## config.mk

```make
export PLATFORM = ihp-sg13g2
export DESIGN_NAME = apb_ucpd_rx_dec
export DESIGN_NICKNAME = d
export VERILOG_FILES = /design/src/rtl/apb_ucpd_rx_dec.sv
export SDC_FILE = /design/constraint.sdc
export NUM_CORES = 1
export LEC_CHECK = 0
export BUFFER_PORTS_ARGS = -buffer_cell sg13g2_buf_2
export CORE_ASPECT_RATIO = 1.75
export CORE_MARGIN = 20
export CORE_UTILIZATION = 61
export CTS_BUF_LIST = sg13g2_buf_8
export CTS_CLUSTER_DIAMETER = 50
export DETAILED_ROUTE_END_ITERATION = 16
export PLACE_DENSITY = 0.82
export SYNTH_ARGS = -nofsm -noshare
export SYNTH_HDL_FRONTEND = slang
export SYNTH_SLANG_ARGS = --single-unit
```

## constraint.sdc

```tcl
create_clock -name ic_clk -period 1.6 [get_ports ic_clk]
set_input_delay 0.24 -clock ic_clk [delete_from_list [all_inputs] [get_ports ic_clk]]
set_output_delay 0.24 -clock ic_clk [all_outputs]
set_load 0.01 [all_outputs]
```

## src/rtl/apb_ucpd_rx_dec.sv

```systemverilog
// UCPD receive decoder: preamble, ordered-set (SOP / Hard Reset / Cable Reset) and 4b5b data/EOP decoding.
// Build option: define UCPD_ORDSET_3OF4_EN to accept an ordered set when 3 of its 4 K-code slots match.
module apb_ucpd_rx_dec (
  input  logic       ic_clk,
  input  logic       ic_rst_n,
  input  logic       ucpden,
  input  logic       rx_en,
  input  logic       rx_bit,
  input  logic       rx_bit_vld,
  output logic       rx_pre_cmplt,
  output logic       rx_sop_cmplt,
  output logic       hrst_vld,
  output logic       crst_vld,
  output logic       rx_ordset_vld,
  output logic [7:0] rx_byte,
  output logic       rx_byte_vld,
  output logic       eop_ok,
  output logic       rx_err
);

  localparam logic [4:0] K_SYNC1 = 5'b11000;
  localparam logic [4:0] K_SYNC2 = 5'b10001;
  localparam logic [4:0] K_SYNC3 = 5'b00110;
  localparam logic [4:0] K_RST1  = 5'b00111;
  localparam logic [4:0] K_RST2  = 5'b11001;
  localparam logic [4:0] K_EOP   = 5'b01101;

  // Slot 0 (low bits) is the first K-code received.
  localparam logic [19:0] OS_SOP  = {K_SYNC2, K_SYNC1, K_SYNC1, K_SYNC1};
  localparam logic [19:0] OS_HRST = {K_RST2,  K_RST1,  K_RST1,  K_RST1};
  localparam logic [19:0] OS_CRST = {K_SYNC3, K_RST1,  K_SYNC1, K_RST1};

  localparam logic [8:0] MAX_BYTES = 9'd262;

  typedef enum logic [1:0] {IDLE, PRE, ORDSET, DATA} state_t;

  state_t      state;
  logic [5:0]  pre_cnt;
  logic        pre_last;
  logic [19:0] os_sr;
  logic [3:0]  sym_sr;
  logic [2:0]  bit_cnt;
  logic        sym_odd;
  logic [3:0]  low_nib;
  logic [8:0]  byte_cnt;

  logic [19:0] os_sr_nx;
  logic [4:0]  sym_nx;
  logic [4:0]  dec;
  logic        hr_hit, cr_hit, sop_hit;

  function automatic logic os_match(input logic [19:0] win, input logic [19:0] ks);
    logic [2:0] n;
    n = 3'd0;
    for (int i = 0; i < 4; i++)
      n = n + ((win[5*i +: 5] == ks[5*i +: 5]) ? 3'd1 : 3'd0);
`ifdef UCPD_ORDSET_3OF4_EN
    return (n >= 3'd3);
`else
    return (n == 3'd4);
`endif
  endfunction

  // Returns {valid, nibble}; valid=0 for any non-data symbol.
  function automatic logic [4:0] dec_4b5b(input logic [4:0] s);
    case (s)
      5'b11110: return 5'h10;
      5'b01001: return 5'h11;
      5'b10100: return 5'h12;
      5'b10101: return 5'h13;
      5'b01010: return 5'h14;
      5'b01011: return 5'h15;
      5'b01110: return 5'h16;
      5'b01111: return 5'h17;
      5'b10010: return 5'h18;
      5'b10011: return 5'h19;
      5'b10110: return 5'h1A;
      5'b10111: return 5'h1B;
      5'b11010: return 5'h1C;
      5'b11011: return 5'h1D;
      5'b11100: return 5'h1E;
      5'b11101: return 5'h1F;
      default:  return 5'h00;
    endcase
  endfunction

  assign os_sr_nx = {rx_bit, os_sr[19:1]};
  assign sym_nx   = {rx_bit, sym_sr};
  assign dec      = dec_4b5b(sym_nx);
  assign hr_hit   = os_match(os_sr_nx, OS_HRST);
  assign cr_hit   = os_match(os_sr_nx, OS_CRST);
  assign sop_hit  = os_match(os_sr_nx, OS_SOP);

  always_ff @(posedge ic_clk or negedge ic_rst_n) begin
    if (!ic_rst_n) begin
      state         <= IDLE;
      pre_cnt       <= '0;
      pre_last      <= 1'b0;
      os_sr         <= '0;
      sym_sr        <= '0;
      bit_cnt       <= '0;
      sym_odd       <= 1'b0;
      low_nib       <= '0;
      byte_cnt      <= '0;
      rx_pre_cmplt  <= 1'b0;
      rx_sop_cmplt  <= 1'b0;
      hrst_vld      <= 1'b0;
      crst_vld      <= 1'b0;
      rx_ordset_vld <= 1'b0;
      rx_byte       <= 8'h00;
      rx_byte_vld   <= 1'b0;
      eop_ok        <= 1'b0;
      rx_err        <= 1'b0;
    end else begin
      rx_pre_cmplt <= 1'b0;
      rx_sop_cmplt <= 1'b0;
      hrst_vld     <= 1'b0;
      crst_vld     <= 1'b0;
      rx_byte_vld  <= 1'b0;
      eop_ok       <= 1'b0;
      rx_err       <= 1'b0;
      if (!(ucpden && rx_en)) begin
        state    <= IDLE;
        pre_cnt  <= '0;
        os_sr    <= '0;
        sym_sr   <= '0;
        bit_cnt  <= '0;
        sym_odd  <= 1'b0;
        byte_cnt <= '0;
        // A reset ordered set already parked in IDLE keeps its flag until the next frame.
        if (state != IDLE) rx_ordset_vld <= 1'b0;
      end else if (rx_bit_vld) begin
        case (state)
          IDLE: begin
            state         <= PRE;
            pre_cnt       <= 6'd1;
            pre_last      <= rx_bit;
            rx_ordset_vld <= 1'b0;
          end
          PRE: begin
            pre_last <= rx_bit;
            if (rx_bit == pre_last) begin
              pre_cnt <= 6'd1;
            end else if (pre_cnt == 6'd19) begin
              pre_cnt      <= '0;
              rx_pre_cmplt <= 1'b1;
              os_sr        <= '0;
              state        <= ORDSET;
            end else begin
              pre_cnt <= pre_cnt + 6'd1;
            end
          end
          ORDSET: begin
            os_sr <= os_sr_nx;
            if (hr_hit) begin
              hrst_vld      <= 1'b1;
              rx_ordset_vld <= 1'b1;
              state         <= IDLE;
            end else if (cr_hit) begin
              crst_vld      <= 1'b1;
              rx_ordset_vld <= 1'b1;
              state         <= IDLE;
            end else if (sop_hit) begin
              rx_sop_cmplt  <= 1'b1;
              rx_ordset_vld <= 1'b1;
              bit_cnt       <= '0;
              sym_sr        <= '0;
              sym_odd       <= 1'b0;
              byte_cnt      <= '0;
              state         <= DATA;
            end
          end
          DATA: begin
            if (bit_cnt != 3'd4) begin
              sym_sr  <= {rx_bit, sym_sr[3:1]};
              bit_cnt <= bit_cnt + 3'd1;
            end else begin
              bit_cnt <= '0;
              if (sym_nx == K_EOP) begin
                eop_ok        <= 1'b1;
                rx_err        <= sym_odd;
                rx_ordset_vld <= 1'b0;
                state         <= IDLE;
              end else if (!dec[4]) begin
                rx_err        <= 1'b1;
                rx_ordset_vld <= 1'b0;
                state         <= IDLE;
              end else if (!sym_odd) begin
                low_nib <= dec[3:0];
                sym_odd <= 1'b1;
              end else begin
                sym_odd <= 1'b0;
                // byte_cnt stops at the limit, which is where the frame is cut off.
                if (byte_cnt == MAX_BYTES) begin
                  rx_err        <= 1'b1;
                  rx_ordset_vld <= 1'b0;
                  state         <= IDLE;
                end else begin
                  rx_byte     <= {dec[3:0], low_nib};
                  rx_byte_vld <= 1'b1;
                  byte_cnt    <= byte_cnt + 9'd1;
                end
              end
            end
          end
          default: state <= IDLE;
        endcase
      end
    end
  end

endmodule

```

==> results.md, run 1 <==
* CP Class: reg2reg
* Die Y-Extent at 173 µm
* Drc violations at 0
* Largest family of logic cells by synthesized area: simple AND/OR/NAND/NOR gates
* H-tree lvl count at 4
* Mapped cell area at 6170 µm²
* Synth-to-Final Area Change at 12.9%
* Post-synthesis compound-gate area fraction at 0.139
* Top cells by area, synth: dfrbpq_1 (52%), nand2_1 (7.9%), o21ai_1 (7.2%)
* Routability Congestion at 0.532
* Number of diodes at 0
* Setup Viol. Count Final at 0
* Syn_nets at 378
* Actual slew at the worst max-slew pin at 375 ps
* Hold buffer count at CTS at 0
* Clock root cell: buf_8
* Hold wc startpoint: rx_bit_vld
* Post-synthesis mux area share at 0.0411
* CP Cell Sequence: nand2_1, nor4_1, nand4_1, nand3_1, nand3b_1, a21oi_1, o21ai_1
* Fill count at 460
* First-pass GRT wire length at 16700 µm
* Clock sink total at 65
* Post-route ant nets at 0
* Core area at 9750 µm²
* Slew headroom at 0.850
* Tap cell count at 0
* Fin Hold WS at 254 ps
* Tmin final at 1450 ps
* Simple-gate share of the synthesized area at 0.244
* Via count at 2853
* Max FO, Critical Path at 5
* Initial antenna violation count at 0
* Clk pin slew, worst setup/hold paths at 30 ps
* Post-Synthesis Cells at 372
* Gr ovfl total at 0
* Via density at 6.33
* GRT Overall Usage at 0.0741
* Area of the multi-input gates at 2690 µm²
* Wire per inst at 22.8 µm
* Fmax at 691 MHz
* Layout cell share with drive strength beyond 1 at 0.126
* Nets at 444
* PortBufs at 21
* Yosys reg bits at 65
* Drt total wl at 10300 µm
* Setup_tns at 0 ps
* Total power at 3650 µW
* Floorplan row count at 34
* Power Density at 524 nW/µm²
* Pre-antenna DRT Iters at 4
* Register Area at 3180 µm²
* Worst setup EP type: flip-flop
* Synth warnings at 1
* Register-to-Register Setup Slack at 150 ps
* Hold Violations, Final at 0
* VDD IR-drop max at 0.0195 V
* Tcrit/Tclk final at 0.904
* Most common cell after layout, fill and taps aside: nand2_1
* Worst-Skew Late Latency at 230 ps
* Failing checks: fanout limit
* CP max stage delay at 260 ps
* Synthesized area per cell at 16.6 µm²
* Initial Util at 0.633
* Post-CTS setup buffer count at 0
* Share of the synthesized area in the top cell type at 0.516
* Post-CTS Resized at 0
* Slew Limit Fails at 0
* Synth cell types at 35
* Clock buffer count from CTS at 17
* Initial drt markers at 208
* Worst r2r src: os_sr[5]
* Hold Path Cell Cnt at 3
* CP max stage cell: nor4_1
* Most frequent cells in the layout: nand2_1 (67), dfrbpq_1 (65), o21ai_1 (49)
* Final Skew at 5.81 ps
* RSZ-0062 raised after global routing: false
* Max-fanout violation count at 1
* Largest net degree at the start of global routing at 17
* Vias in the first global route at 2671
* WP data arrival at 1540 ps
* Dpl hpwl at 7740 µm
* Hold Crit Class: in2reg
* Synth area leader: dfrbpq_1
* CTS tree: built
* Die W at 116 µm
* Maxcap violations at 0
* Xor-xnor portion of the synthesized cell area at 0.0118
* Status: finished, violations left
* Final core utilization at 0.715
* Sequential share of the synthesized area at 0.516
* Max Root-Sink Buffers at 2
* Critical path required time at 1700 ps
* I/O pin count at 22
* Reg-to-Reg End: byte_cnt[2]
* Die area at 20100 µm²
* Hold endpoint: rx_ordset_vld
* Leakage at 0.211 µW
* R2r worst-path depth at 7
* Worst setup SP type: flip-flop
[critical path: cells and delay by family, from the launching register on]
family / cells / cell delay, ps
compound gates: 2 / 230
simple gates: 5 / 870
flops: 1 / 210
[metal layers]
layer | track usage | wire (µm) | vias up
Metal1 | - | - | 1490
Metal2 | 0.222 | 6110 | 1290
Metal3 | 0.0899 | 3770 | 73
Metal4 | 0.00188 | 425 | 0
Metal5 | 0 | 0 | -
[where the power goes]
part,total [µW],switching (µW),internal [µW]
clock network,1270,472,799
logic,147,97.9,49.3
registers,2230,11.6,2220
total,3650,581,3070
[logic make-up (layout without fill, tap and decap cells)]
| kind of cell | after synthesis | count (layout) |
|---|---|---|
| AO/OA/AOI/OAI | 87 | 87 |
| XOR/XNOR | 5 | 5 |
| buffers and inverters | 31 | 110 |
| flip-flops | 65 | 65 |
| multiplexers | 14 | 14 |
| AND/OR/NAND/NOR | 170 | 170 |
[metrics by stage]
stage	setup slack [ps]	cells	instance area [µm²]
2_1_floorplan	278	372	6170
3_3_place_gp	85.5	419	6490
6_report	153	451	6970
4_1_cts	163	451	6970
5_1_grt	12.7	451	6970
3_5_place_dp	15.0	419	6490
[Yosys cell counts]
library cell,instances
buf_1,5
xor2_1,3
buf_4,1
nor2b_1,7
xnor2_1,2
nand2_1,67
a22oi_1,5
nand3_1,13
nor2_2,2
nand3b_1,1
nand2_2,2
and3_1,2
and2_1,10
or4_1,3
a21oi_1,18
nand2b_2,1
o21ai_1,49
nand4_1,11
inv_8,1
nor4_2,3
nor2_1,24
buf_2,7
buf_16,1
nor3_2,3
inv_1,14
mux2_1,14
and4_1,1
buf_8,2
nor4_1,2
nand2b_1,7
nor3_1,10
a21o_1,13
or2_1,1
a221oi_1,2
dfrbpq_1,65
[area by class of cell]
class	count	share of cell area
clock buffers	17	0.0575
flip-flops and latches	65	0.457
inverters	15	0.0135
clock inverters	15	0.0117
multi-input cells	276	0.386
repair buffers	63	0.0745
[how the worst max path moves through the flow]
stage | slack, ps | end | from
final | 150 | byte_cnt[2] | os_sr[5]
after global routing | 10 | os_sr[1] | pre_cnt[0]
after CTS | 160 | byte_cnt[2] | os_sr[5]
after detailed placement | 20 | byte_cnt[2] | rx_bit
after global placement | 90 | byte_cnt[8] | rx_bit
after floorplan | 280 | rx_byte[0] | rx_en
[state kept, by name, indices dropped and copies added (netlist names), 2 cells and up]
register and count:
sym_sr 4, rx_byte 8, pre_cnt 6, bit_cnt 3, low_nib 4, state 2
os_sr 19, byte_cnt 9
Power figures use the tool's default switching activity.
==> run 2, diff against run 1 <==
Settings changed: CELL_PAD_IN_SITES_DETAIL_PLACEMENT set to 0, CELL_PAD_IN_SITES_GLOBAL_PLACEMENT set to 1, CORE_UTILIZATION 61 to 50.
==> results.md, run 2 (synthesized netlist as in run 1, its figures left out) <==
* Status: finished, violations left
* Failing checks: fanout limit
* Most common cell after layout, fill and taps aside: nand2_1
* Max Root-Sink Buffers at 2
* Largest regs: os_sr: 19 flops, byte_cnt: 9 flops, rx_byte: 8 flops
* Initial drt markers at 188
* Nets at 448
* R2r worst-path depth at 7
* Wire per inst at 23.2 µm
* Worst-Skew Late Latency at 220 ps
* Delay-heaviest family, CP: compound AO/OA/AOI/OAI gates
* Die W at 124 µm
* Most frequent cells in the layout: nand2_1 (67), dfrbpq_1 (65), o21ai_1 (49)
* Post-CTS setup buffer count at 0
* Floorplan row count at 38
* Synth-to-Final Area Change at 13.4%
* Number of diodes at 0
* Max-fanout violation count at 1
* Vias in the first global route at 2809
* Dpl cell area at 6520 µm²
* Hold Path Cell Cnt at 3
* Crit path top cell by count: o21ai_1
* Crit. Startpoint: pre_cnt[0]
* Hold wc startpoint: ucpden
* CP max stage delay at 240 ps
* Clock root cell: buf_8
* Hold Violations, Final at 0
* Drc violations at 0
* Tmin final at 1410 ps
* Fmax at 711 MHz
* Most flops, register: os_sr
* Setup Viol. Count Final at 0
* Post-CTS Resized at 0
* Worst setup SP type: flip-flop
* Worst r2r src: pre_cnt[0]
* CTS tree: built
* Slew headroom at 0.856
* Dpl hpwl at 8160 µm
* Design area at 7000 µm²
* Worst setup EP type: flip-flop
* Leakage at 0.346 µW
* CP max stage cell: dfrbpq_1
* Initial Util at 0.515
* CP Class: reg2reg
* Tap cell count at 0
* Slew Limit Fails at 0
* Die area at 23200 µm²
* VDD IR-drop max at 0.00406 V
* Drt total wl at 10500 µm
* RSZ-0062 raised after global routing: false
* GRT Overall Usage at 0.0673
* Worst path bufs/invs at 1
* Metal2 WL at 6160 µm
* Setup_tns at 0 ps
* Core area at 12000 µm²
* Top Layer Used: Metal4
* Layout cell share with drive strength beyond 1 at 0.123
* I/O pin count at 22
* Pre-antenna DRT Iters at 4
* Register-to-Register Setup Slack at 190 ps
* Routability Congestion at 0.475
* Gr ovfl total at 0
* Via count at 2873
* Tcrit/Tclk final at 0.879
* Reg-to-Reg End: os_sr[9]
* Clk pin slew, worst setup/hold paths at 30 ps
* Routed length on Metal4 at 575 µm
* Metal3 routed WL at 3810 µm
* Max FO, Critical Path at 8
* Hold buffer count at CTS at 0
* Initial antenna violation count at 0
* Clock buffer count from CTS at 17
* Final Skew at 3.84 ps
* Via density at 6.31
* Clock sink total at 65
* H-tree lvl count at 4
* Hold endpoint: bit_cnt[1]
* Post-route ant nets at 0
* Maxcap violations at 0
* Hold Crit Class: in2reg
* WP data arrival at 1500 ps
* CP Cell Sequence: nand2_1, nor4_2, nand3_1, o21ai_1, a21oi_1, buf_1, o21ai_1
* Largest register FFs at 19
* Power Density at 522 nW/µm²
* PortBufs at 21
* Critical path required time at 1690 ps
* Actual slew at the worst max-slew pin at 361 ps
* First-pass GRT wire length at 17300 µm
* Largest net degree at the start of global routing at 17
* Die Y-Extent at 187 µm
==> run 2: changes by cell type in the layout (fill, tap and decap cells not counted), sizes merged <==
cell / delta
buf: +4
==> run 2: how the worst max path moves through the flow <==
stage	end	slack (ps)	cells past startpoint
after floorplan	rx_byte[0]	280	6
after global placement	byte_cnt[8]	80	10
after detailed placement	byte_cnt[7]	0.6	10
after CTS	state[0]	170	7
after global routing	byte_cnt[7]	40	8
final	os_sr[9]	190	7
==> run 2: routing by layer <==
layer / vias up / global-route usage
Metal1: 1500 / -
Metal2: 1299 / 0.204
Metal3: 74 / 0.0816
Metal4: 0 / 0.00166
Metal5: - / 0
==> run 2: area by class of cell <==
type / instances / area (µm²)
fillers: 647 / 5000
flip-flops and latches: 65 / 3180
multi-input cells: 276 / 2690
repair buffers: 67 / 550
clock buffers: 17 / 401
inverters: 15 / 94.3
clock inverters: 15 / 81.6
==> run 2: where the power goes <==
part | internal (µW) | switching (µW)
Sequential | 2220 | 10.5
Combinational | 47.1 | 99.3
Clock | 799 | 473
Total | 3070 | 582
==> run 2: worst reg2reg max path, stage delays in order, from the launching register on <==
cell and delay, ps:
dfrbpq_1 240, nand2_1 130, nor4_2 150, nand3_1 110, o21ai_1 100, a21oi_1 240
buf_1 190, o21ai_1 110
==> run 2: per-stage QoR <==
stage	utilization	setup slack (ps)	std cells	hold WS, ps	power, µW
floorplan	-	278	372	271	2340
global placement	0.543	81.4	423	294	2400
detailed placement	0.543	0.588	423	299	2400
CTS	0.583	174	455	236	3680
global route	0.583	37.6	455	231	3760
finish	0.583	193	455	244	3650
==> run 3, diff against run 2 <==
Settings changed: CORE_UTILIZATION 50 to 49, CTS_BUF_LIST sg13g2_buf_8 to sg13g2_buf_16, PLACE_DENSITY 0.82 to 0.81.
==> results.md, run 3 (synthesized netlist as in run 1, its figures left out) <==
* Hold Crit Class: in2async
* Routed length on Metal4 at 349 µm
* Setup Viol. Count Final at 0
* Final core utilization at 0.607
* Clock buffer count from CTS at 17
* I/O pin count at 22
* Initial antenna violation count at 0
* Via density at 6.24
* Hold buffer count at CTS at 0
* Largest regs: os_sr: 19 flops, byte_cnt: 9 flops, rx_byte: 8 flops
* Nets at 450
* Worst-Skew Late Latency at 210 ps
* Floorplan row count at 38
* Core area at 12100 µm²
* WP data arrival at 1520 ps
* Most common cell after layout, fill and taps aside: nand2_1
* First-pass GRT wire length at 17200 µm
* Clk pin slew, worst setup/hold paths at 20 ps
* Fin Hold WS at 228 ps
* Worst setup SP type: flip-flop
* Via count at 2851
* Metal3 routed WL at 3880 µm
* Max FO, Critical Path at 4
* Max-fanout violation count at 1
* Vias in the first global route at 2718
* Drc violations at 0
* Drt total wl at 10600 µm
* RSZ-0062 raised after global routing: false
* Gr ovfl total at 0
* Post-route ant nets at 0
* GRT Metal2 Usage at 0.188
* Number of diodes at 0
* Die W at 125 µm
* Pre-antenna DRT Iters at 4
* Largest register FFs at 19
* Max Root-Sink Buffers at 2
* Area of the multi-input gates at 2690 µm²
* R2r worst-path depth at 7
* Maxcap violations at 0
* PortBufs at 21
* Metal2 WL at 6340 µm
* Initial Util at 0.509
* Routability Congestion at 0.473
* Leakage at 0.345 µW
* Grt peak-use layer: Metal2
* Die Y-Extent at 188 µm
* Power Density at 615 nW/µm²
* Failing checks: fanout limit
* CP Class: reg2reg
* Wire per inst at 23.1 µm
* GRT Overall Usage at 0.0653
* Tap cell count at 0
* Metal3 Usage GRT at 0.0846
* VDD IR-drop max at 0.00531 V
* Final Skew at 7.71 ps
* Hold Violations, Final at 0
* Initial drt markers at 216
* Setup_tns at 0 ps
* Layout cell share with drive strength beyond 1 at 0.114
* Actual slew at the worst max-slew pin at 314 ps
* Dpl hpwl at 8120 µm
* Slew headroom at 0.875
* Most frequent cells in the layout: nand2_1 (67), dfrbpq_1 (65), o21ai_1 (49)
* Clock root cell: buf_16
* Post-CTS setup buffer count at 0
* Fill count at 618
* H-tree lvl count at 4
* Die area at 23500 µm²
* Worst Slack Setup Final at 153 ps
* Largest net degree at the start of global routing at 17
* Clock sink total at 65
* DP Cell Count at 425
* Worst setup EP type: flip-flop
* CTS tree: built
* Register Area at 3180 µm²
* Pre-CTS setup slack at 69.3 ps
* Critical path required time at 1680 ps
* Slew Limit Fails at 0
* Tmin final at 1450 ps
* Tcrit/Tclk final at 0.905
* Final non-filler cell total at 457
* Metal4 GRT Util at 0.00177
* Synth-to-Final Area Change at 19.2%
* Fmax at 691 MHz
* Status: finished, violations left
* Most flops, register: os_sr
run 3: metrics by stage:
step                      cell area (µm²)  power, µW
after CTS                            7360       4560
after global placement               6510       2400
after detailed placement             6510       2400
after floorplan                      6170       2340
after global routing                 7360       4640
final                                7360       4530
run 3: worst paths after layout:
| kind | from | endpoint | slack [ps] |
|---|---|---|---|
| worst min-delay path | ic_rst_n | os_sr[4] | 230 |
| worst max register to register | os_sr[5] | bit_cnt[2] | 150 |
| min in group ic_clk | rx_bit_vld | rx_ordset_vld | 280 |
| worst min register to register | rx_ordset_vld | rx_ordset_vld | 300 |
| worst max-delay path | os_sr[5] | bit_cnt[2] | 150 |
| max in group asynchronous | ic_rst_n | pre_cnt[5] | 870 |
run 3: routing by layer:
layer | part of all wire | up-vias
Metal5 | 0 | -
Metal2 | 0.60 | 1283
Metal1 | - | 1504
Metal3 | 0.37 | 64
Metal4 | 0.033 | 0
run 3: power by group:
part	total [µW]	internal, µW	switching, µW
Combinational	152	48.4	103
Sequential	2230	2220	9.82
Clock	2140	1560	586
run 3: timing repair:
item | 4_1_cts | 5_1_grt
resized for setup | 0 | 0
setup endpoints to repair | 0 | 1
hold endpoints to repair | 0 | 0
run 3: cell type report:
class,instances,share of cell area
clock buffer,17,0.105
inverter,15,0.0128
sequential,65,0.432
multi-input combinational,276,0.365
timing repair buffer,69,0.0737
clock inverter,15,0.0111
run 3: critical path, cell delays in order (launching register included):
cell and delay (ps):
dfrbpq_1 210, nand2_1 90, nor4_1 280, nand3_1 230
a21o_1 200, o21ai_1 120, a22oi_1 100, o21ai_1 100
